File: src/rtl/coin_acceptor.sv
// rtl/coin_acceptor.sv - coin sensor debounce, queue and paced coin-code transmitter
// Three raw sensors are synchronised and debounced; each detected coin is queued and replayed
// to vending_machine.coin as a single-cycle code followed by an idle gap.
module coin_acceptor #(
   parameter int DEB_CYC = 4,
   parameter int GAP_CYC = 3,
   parameter int DEPTH   = 4
) (
   input  logic                    clk,
   input  logic                    rst,
   input  logic                    sense_a,
   input  logic                    sense_b,
   input  logic                    sense_c,
   input  logic                    accept_en,
   output logic [1:0]              coin_out,
   output logic                    reject,
   output logic                    busy,
   output logic [$clog2(DEPTH):0]  fifo_count
);

   localparam int DCW = $clog2(DEB_CYC);
   localparam int GCW = (GAP_CYC > 1) ? $clog2(GAP_CYC) : 1;
   localparam int AW  = $clog2(DEPTH);
   localparam int CW  = AW + 1;

   typedef enum logic {DISARMED, ARMED} db_state_t;
   typedef enum logic [1:0] {IDLE, EMIT, GAP} pace_state_t;

   logic [2:0]     sense_raw;
   logic [2:0]     sync1, sync2;
   logic [1:0]     sync_vld;
   db_state_t      db_state     [3];
   db_state_t      db_state_nxt [3];
   logic [DCW-1:0] db_cnt       [3];
   logic [DCW-1:0] db_cnt_nxt   [3];
   logic [2:0]     det, det_nxt;

   logic           det_any, det_multi, full, push, pop;
   logic [1:0]     det_code;
   logic [1:0]     mem [DEPTH];
   logic [AW-1:0]  wr_ptr, rd_ptr;
   logic [1:0]     code_q;

   pace_state_t    state, state_nxt;
   logic [GCW-1:0] gap_cnt, gap_cnt_nxt;

   assign sense_raw = {sense_c, sense_b, sense_a};

   // Debouncers ignore the sync pipe until it has refilled after reset, so a sensor held
   // high through reset cannot be mistaken for a stable-low run.
   always_comb begin
      for (int i = 0; i < 3; i++) begin
         db_state_nxt[i] = db_state[i];
         db_cnt_nxt[i]   = db_cnt[i];
      end
      det_nxt = '0;
      if (sync_vld[1]) begin
         for (int i = 0; i < 3; i++) begin
            if (sync2[i] != (db_state[i] == ARMED)) begin
               db_cnt_nxt[i] = '0;
            end else if (db_cnt[i] == DCW'(DEB_CYC - 1)) begin
               db_cnt_nxt[i]   = '0;
               det_nxt[i]      = (db_state[i] == ARMED);
               db_state_nxt[i] = (db_state[i] == ARMED) ? DISARMED : ARMED;
            end else begin
               db_cnt_nxt[i] = db_cnt[i] + 1'b1;
            end
         end
      end
   end

   assign det_any   = (det != 3'd0);
   assign det_multi = ((det & (det - 3'd1)) != 3'd0);
   assign det_code  = {det[2] | det[1], det[2] | det[0]};
   assign full      = (fifo_count == CW'(DEPTH));
   assign push      = det_any && !det_multi && accept_en && !full;
   assign busy      = (fifo_count != '0) || (state != IDLE);

   always_comb begin
      state_nxt   = state;
      gap_cnt_nxt = gap_cnt;
      pop         = 1'b0;
      case (state)
         IDLE: begin
            if (fifo_count != '0) begin
               pop       = 1'b1;
               state_nxt = EMIT;
            end
         end
         EMIT: begin
            state_nxt   = GAP;
            gap_cnt_nxt = '0;
         end
         GAP: begin
            if (gap_cnt == GCW'(GAP_CYC - 1)) begin
               state_nxt = IDLE;
            end else begin
               gap_cnt_nxt = gap_cnt + 1'b1;
            end
         end
         default: state_nxt = IDLE;
      endcase
   end

   always_ff @(posedge clk) begin
      if (push) begin
         mem[wr_ptr] <= det_code;
      end
   end

   always_ff @(posedge clk) begin
      if (rst) begin
         sync1      <= '0;
         sync2      <= '0;
         sync_vld   <= '0;
         for (int i = 0; i < 3; i++) begin
            db_state[i] <= DISARMED;
            db_cnt[i]   <= '0;
         end
         det        <= '0;
         reject     <= 1'b0;
         wr_ptr     <= '0;
         rd_ptr     <= '0;
         fifo_count <= '0;
         state      <= IDLE;
         gap_cnt    <= '0;
         code_q     <= 2'b00;
         coin_out   <= 2'b00;
      end else begin
         sync1    <= sense_raw;
         sync2    <= sync1;
         sync_vld <= {sync_vld[0], 1'b1};
         for (int i = 0; i < 3; i++) begin
            db_state[i] <= db_state_nxt[i];
            db_cnt[i]   <= db_cnt_nxt[i];
         end
         det    <= det_nxt;
         reject <= det_any && !push;
         if (push) begin
            wr_ptr <= wr_ptr + 1'b1;
         end
         if (pop) begin
            rd_ptr <= rd_ptr + 1'b1;
            code_q <= mem[rd_ptr];
         end
         case ({push, pop})
            2'b10:   fifo_count <= fifo_count + 1'b1;
            2'b01:   fifo_count <= fifo_count - 1'b1;
            default: fifo_count <= fifo_count;
         endcase
         state    <= state_nxt;
         gap_cnt  <= gap_cnt_nxt;
         // One cycle behind the EMIT state, so the code lives exactly one cycle.
         coin_out <= (state == EMIT) ? code_q : 2'b00;
      end
   end

endmodule
File: config.mk
export PLATFORM = ihp-sg13g2
export DESIGN_NAME = coin_acceptor
export DESIGN_NICKNAME = d
export VERILOG_FILES = /design/src/rtl/coin_acceptor.sv
export SDC_FILE = /design/constraint.sdc
export NUM_CORES = 1
export LEC_CHECK = 0
export BUFFER_PORTS_ARGS = -buffer_cell sg13g2_buf_2
export CORE_UTILIZATION = 50
export CTS_CLUSTER_SIZE = 5
export DETAILED_ROUTE_END_ITERATION = 6
export GPL_TIMING_DRIVEN = 0
export PLACE_DENSITY_LB_ADDON = 0.12
export SLEW_MARGIN = 20
export SYNTH_ARGS = -nofsm -noshare
export SYNTH_HDL_FRONTEND = slang
export SYNTH_SLANG_ARGS = --single-unit
export TNS_END_PERCENT = 20
File: constraint.sdc
create_clock -name clk -period 1.5 [get_ports clk]
set_input_delay 0.225 -clock clk [delete_from_list [all_inputs] [get_ports clk]]
set_output_delay 0.225 -clock clk [all_outputs]
set_load 0.01 [all_outputs]
=== After elaboration in Yosys (flattened, before gate mapping) ===
Memories as Yosys holds them, arrays and structs flattened. A register that Yosys moved wholly into a read port is not among the register bits.
Index checks and enable logic that the tools add are counted.

* Register bits: 25
* Memories kept: 3
* Word-level logic and storage cells: 113
* Output and inout bits: 7
* Memory bits (writable): 17
* Input bits: 6

* Bitwise logic cells: 14
* Equality and inequality tests: 15
* Muxes and demuxes: 37
* $add $sub $neg: 9
* Reduce and logical (&&, ||, !) cells: 21

{| class="wikitable"
|+ Memories
! memory !! depth !! width !! read ports !! clocked after Yosys merged registers in !! write ports !! line !! source
|-
| mem || 4 || 2 || 1 || 1 || 1 || 40 || <nowiki>logic [1:0] mem [DEPTH];</nowiki>
|-
| db_cnt || 3 || 2 || 3 || 0 || 3 || 34 || <nowiki>logic [DCW-1:0] db_cnt [3];</nowiki>
|-
| db_state || 3 || 1 || 3 || 0 || 3 || 32 || <nowiki>db_state_t db_state [3];</nowiki>
|}

{| class="wikitable"
|+ Operators with widths
! cell !! number
|-
| $mux 2 || 12
|-
| $mux 1 || 20
|-
| $add 2x1->2 const B || 6
|-
| $eq 2x2->1 const B || 6
|-
| $reduce_or 4->1 || 3
|-
| $reduce_bool 3->1 || 3
|-
| $or 1x1->1 || 8
|-
| $mux 6 || 1
|-
| $ne 2x2->1 const B || 3
|-
| $pmux 2 s3 || 1
|-
| $pmux 3 s2 || 1
|-
| $reduce_bool 2->1 || 3
|-
| $sub 3x1->3 const B || 2
|-
| $not 1->1 || 5
|-
| $eq 2x1->1 const B || 2
|-
| $logic_and 1x1->1 || 4
|-
| $pmux 2 s2 || 1
|-
| $reduce_and 2->1 || 2
|-
| $add 3x1->3 const B || 1
|-
| $and 3x3->3 || 1
|-
| $eq 3x3->1 const B || 1
|-
| $logic_not 1->1 || 3
|-
| $mux 3 || 1
|-
| $ne 1x1->1 || 3
|-
| other kinds (3) || 3
|}

=== Logic depth before layout (Yosys ltp) ===
* Word-level depth: 9
* Mapped depth: 5
* Mapped depth without buffers: 5

=== Worst setup path before layout ===
No wires, ideal clock.

* Path kind: register to register
* Start: register fifo_count[1]
* End: memory mem[0][1]
* Required time: 1378 ps
* Setup time: 122 ps
* Cell stages (with the launch flop): 6
* Arrival: 924 ps
* Slack: 454 ps
* Path buffers: 0
* Period minus slack after synthesis: 1046 ps
* Cell sequence: dfrbpq_1 > or2_1 > o21ai_1 > or2_2 > nor3_1 > mux2_1

* Word-level cells in the longest chain between the ends: 5

{| class="wikitable"
|+ RTL lines
! element !! line !! source
|-
| start: declaration || 18 || <nowiki>output logic [$clog2(DEPTH):0] fifo_count</nowiki>
|-
| start signal: assignment || 147 || <nowiki>2'b10: fifo_count <= fifo_count + 1'b1;</nowiki>
|-
| start signal: assignment || 148 || <nowiki>2'b01: fifo_count <= fifo_count - 1'b1;</nowiki>
|-
| start signal: assignment || 149 || <nowiki>default: fifo_count <= fifo_count;</nowiki>
|-
| $eq 3x3->1 || 75 || <nowiki>assign full = (fifo_count == CW'(DEPTH));</nowiki>
|-
| $logic_not 1->1 || 76 || <nowiki>assign push = det_any && !det_multi && accept_en && !full;</nowiki>
|-
| $logic_and 1x1->1 || 76 ||
|-
| $mux 1 || 106 || <nowiki>if (push) begin</nowiki>
|-
| $mux 1 (not written as such) || 107 || <nowiki>mem[wr_ptr] <= det_code;</nowiki>
|-
| end: declaration || 40 ||
|}

Every way passes these cells.

=== Worst setup path in the final report ===
* Start: register det[0] (read register of db_state)
* End: memory mem[1][0]

* Word-level cells in the longest chain between the ends: 9
* Elaborated cells on any way between the ends: 11
* Those cells by class: add/sub (1); mux (2); bitwise (2); reduce/logical (6)

{| class="wikitable"
|+ RTL lines
! element !! line !! source
|-
| start: declaration || 36 || <nowiki>logic [2:0] det, det_nxt;</nowiki>
|-
| $sub 3x1->3 || 73 || <nowiki>assign det_multi = ((det & (det - 3'd1)) != 3'd0);</nowiki>
|-
| $and 3x3->3 || 73 ||
|-
| $reduce_bool 3->1 || 73 ||
|-
| $logic_not 1->1 || 76 ||
|-
| $logic_and 1x1->1 (3 in series) || 76 ||
|-
| $mux 1 || 106 ||
|-
| $mux 1 (not written as such) || 107 ||
|}

Parallel ways exist; a longest one is shown, timed or not.

==> flow_metrics.tcl <==
set metrics [dict create \
    fin_skew_ns 0.00420 \
    dieWidth_um 120 \
    nets 264 \
    cts_resized 0 \
    ys_seq_area_share_pct 60.1 \
    seqCellArea_um2 2160 \
    cts_root_buffer "buf_4" \
    ir_drop_mv 2.28 \
    wl_um 4750 \
    avgSynthCellArea_um2 19.1 \
    post-dp-hpwl_um 3600 \
    rows 22 \
    coreArea_um2 6990 \
    slew_viol_final 0 \
    multiInputGateArea_um2 1360 \
    antenna_left 0 \
    htreeDepth 3 \
    maxCapViolCount 0 \
    fin_crit_ns 1.18 \
    critPathCaptureType "register" \
    cts_setup_buffers 0 \
    clock_latency_ns 0.23 \
    whs_ns 0.146 \
    dieArea_um2 14300 \
    yosys.area.top_type "dfrbpq_1" \
    antenna_found_initial 0 \
    rsz0062_at_grt "false" \
    maxSlewHeadroom_pct 91.1 \
    nWellTaps 0 \
    synth_flop_cell "dfrbpq_1" \
    crit_type "register to register" \
    post-synth-top-count-cell "dfrbpq_1" \
    crit_family "simple AND/OR/NAND/NOR gates" \
    worstPathRequired_ns 1.61 \
    fin_ws_ns 0.323 \
    vias 1336 \
    cp_max_fo 6 \
    power.density_nw_per_um2 514 \
    worst_pin_slew_ns 0.223 \
    gr-total-overflow 0 \
    fin_setup_tns_ns 0 \
    yosysWarnings 3 \
    place_ws_ns 0.300 \
    globalplace.congestion 0.448 \
    max_freq_ghz 0.850 \
    synth.area.top_cells "dfrbpq_1, nor2_1, mux2_1, a21oi_1, o21ai_1" \
    crit_buf_inv 0 \
    synth.top_cell.area_share_pct 60.1 \
    syn2layout_area_growth_pct 16.8 \
    grt_pass1_vias 1335 \
    hold_buffers 0 \
    status "finished, final reports clean" \
    setup_viol 0 \
    numCtsBuffers 9 \
    min_period_over_period_pct 78.5 \
    drt_pass1_iterations 4 \
    grt_usage_pct 5.09 \
    antenna_cells 0 \
    drtIter0Drc 53 \
    grt_pass1_wl_um 7700 \
    critPathLaunchType "register" \
    drc 0 \
    die_y_um 120 \
    num_io_pins 13 \
    hold_violations 0 \
    critPathMaxStageDelay_ns 0.23 \
    crit_chain "xor2_1 -> o21ai_1 -> nor2_2 -> nand3b_1 -> mux2_1" \
    synth_common_cells "dfrbpq_1, nor2_1, nand2_1" \
    cts_buffer_depth 2 \
    cts_tree "built" \
    portBuffers 12 \
    power_mw 2.15 \
    synth_area_um2 3590 \
    post-route-util_pct 60.0 \
    drv_fanout 0 \
    drive_gt1_share_pct 9.23 \
    start_util_pct 51.4 \
    cp_slowest_cell "dfrbpq_1" \
    cp.arrival_ns 1.28 \
    yosys.cell_types.count 26 \
    cts_sinks 44 \
    yosys_register_bits 44 \
    fill_cells 381 \
    via_per_inst 5.14 \
    syn-instance-count 188 \
    min_path_type "primary input to register" \
    power_leakage_nw 189 \
    avgRoutedWirePerCell_um 18.3 \
    cts.reportedPaths.clkPinSlew_ns 0.04 \
    grt_max_degree 9 \
]
==> stage by stage <==
step,cells,area (um^2)
floorplan,231,3900
global placement,243,4010
detailed placement,247,4040
CTS,260,4190
global route,260,4190
finish,260,4190
==> layer usage <==
metal	wire [um]	vias to the layer above	GRT usage (%)
Metal5	0	-	0
Metal4	55	0	0
Metal3	2000	9	7.80
Metal2	2690	548	13.2
Metal1	-	779	-
==> layout by cell type, fill, tap and decap left out, types with 2 or more instances in the layout <==
master	netlist	final
nand3b_1	7	7
buf_1	4	8
or2_2	2	2
a22oi_1	3	3
inv_1	6	10
xor2_1	2	2
or2_1	3	3
a21oi_1	14	14
nor2b_1	10	10
and2_1	2	2
nor2_1	21	21
nand2_1	15	15
nand4_1	2	2
o21ai_1	13	13
nand3_1	7	7
nor3_1	5	5
mux2_1	8	8
buf_2	0	12
tiehi	1	44
nand2b_1	7	7
dfrbpq_1	44	44
mux4_1	2	2
buf_4	0	9
xnor2_1	6	6
==> worst reg2reg max path, delay by kind of cell (launching register included) <==
family          cells  stage delay (ns)
xor+xnor            1             0.13
compound gates      1             0.14
flops               1             0.23
simple gates        2             0.39
mux                 1             0.18
==> report_power, final <==
group	switching (mW)	internal [mW]
Clock	0.250	0.228
Sequential	0.0106	1.61
Combinational	0.0369	0.0216
Total	0.298	1.85
==> cells by family (layout without fill, tap and decap cells) <==
group / count (synthesis) / in the layout / share of synthesized area, %
AND/OR/NAND/NOR: 84 / 84 / 20.5
flip-flops: 44 / 44 / 60.1
AO/OA/AOI/OAI: 31 / 31 / 8.09
multiplexers: 10 / 10 / 6.17
buffers and inverters: 10 / 39 / 1.72
XOR/XNOR: 8 / 8 / 3.24
other: 1 / 44 / 0.202
==> state kept, by name (all words and copies together), names as in the netlist <==
name	flops
reject	1
state	2
sync2	3
db_cnt	6
code_q	2
sync_vld	2
mem	8
det	3
gap_cnt	2
db_state	3
wr_ptr	2
coin_out	2
rd_ptr	2
sync1	3
fifo_count	3
==> worst paths after layout <==
path,from,endpoint,slack (ns),cells after the start
hold / removal,sense_b,sync1[1],0.15,2
setup reg to reg,det[0],mem[1][0],0.32,5
setup / recovery,det[0],mem[1][0],0.32,5
hold reg to reg,sync_vld[0],sync_vld[1],0.26,1
==> final cells by class <==
| cell class | instances | area share, % |
|---|---|---|
| sequential | 44 | 51.4 |
| multi-input combinational | 133 | 32.6 |
| tie | 44 | 7.62 |
| timing repair buffer | 16 | 3.29 |
| clock buffer | 9 | 3.12 |
| inverter | 6 | 0.779 |
| buffer | 4 | 0.693 |
| clock inverter | 4 | 0.519 |
No activity file was read; power rests on OpenSTA's default activity.
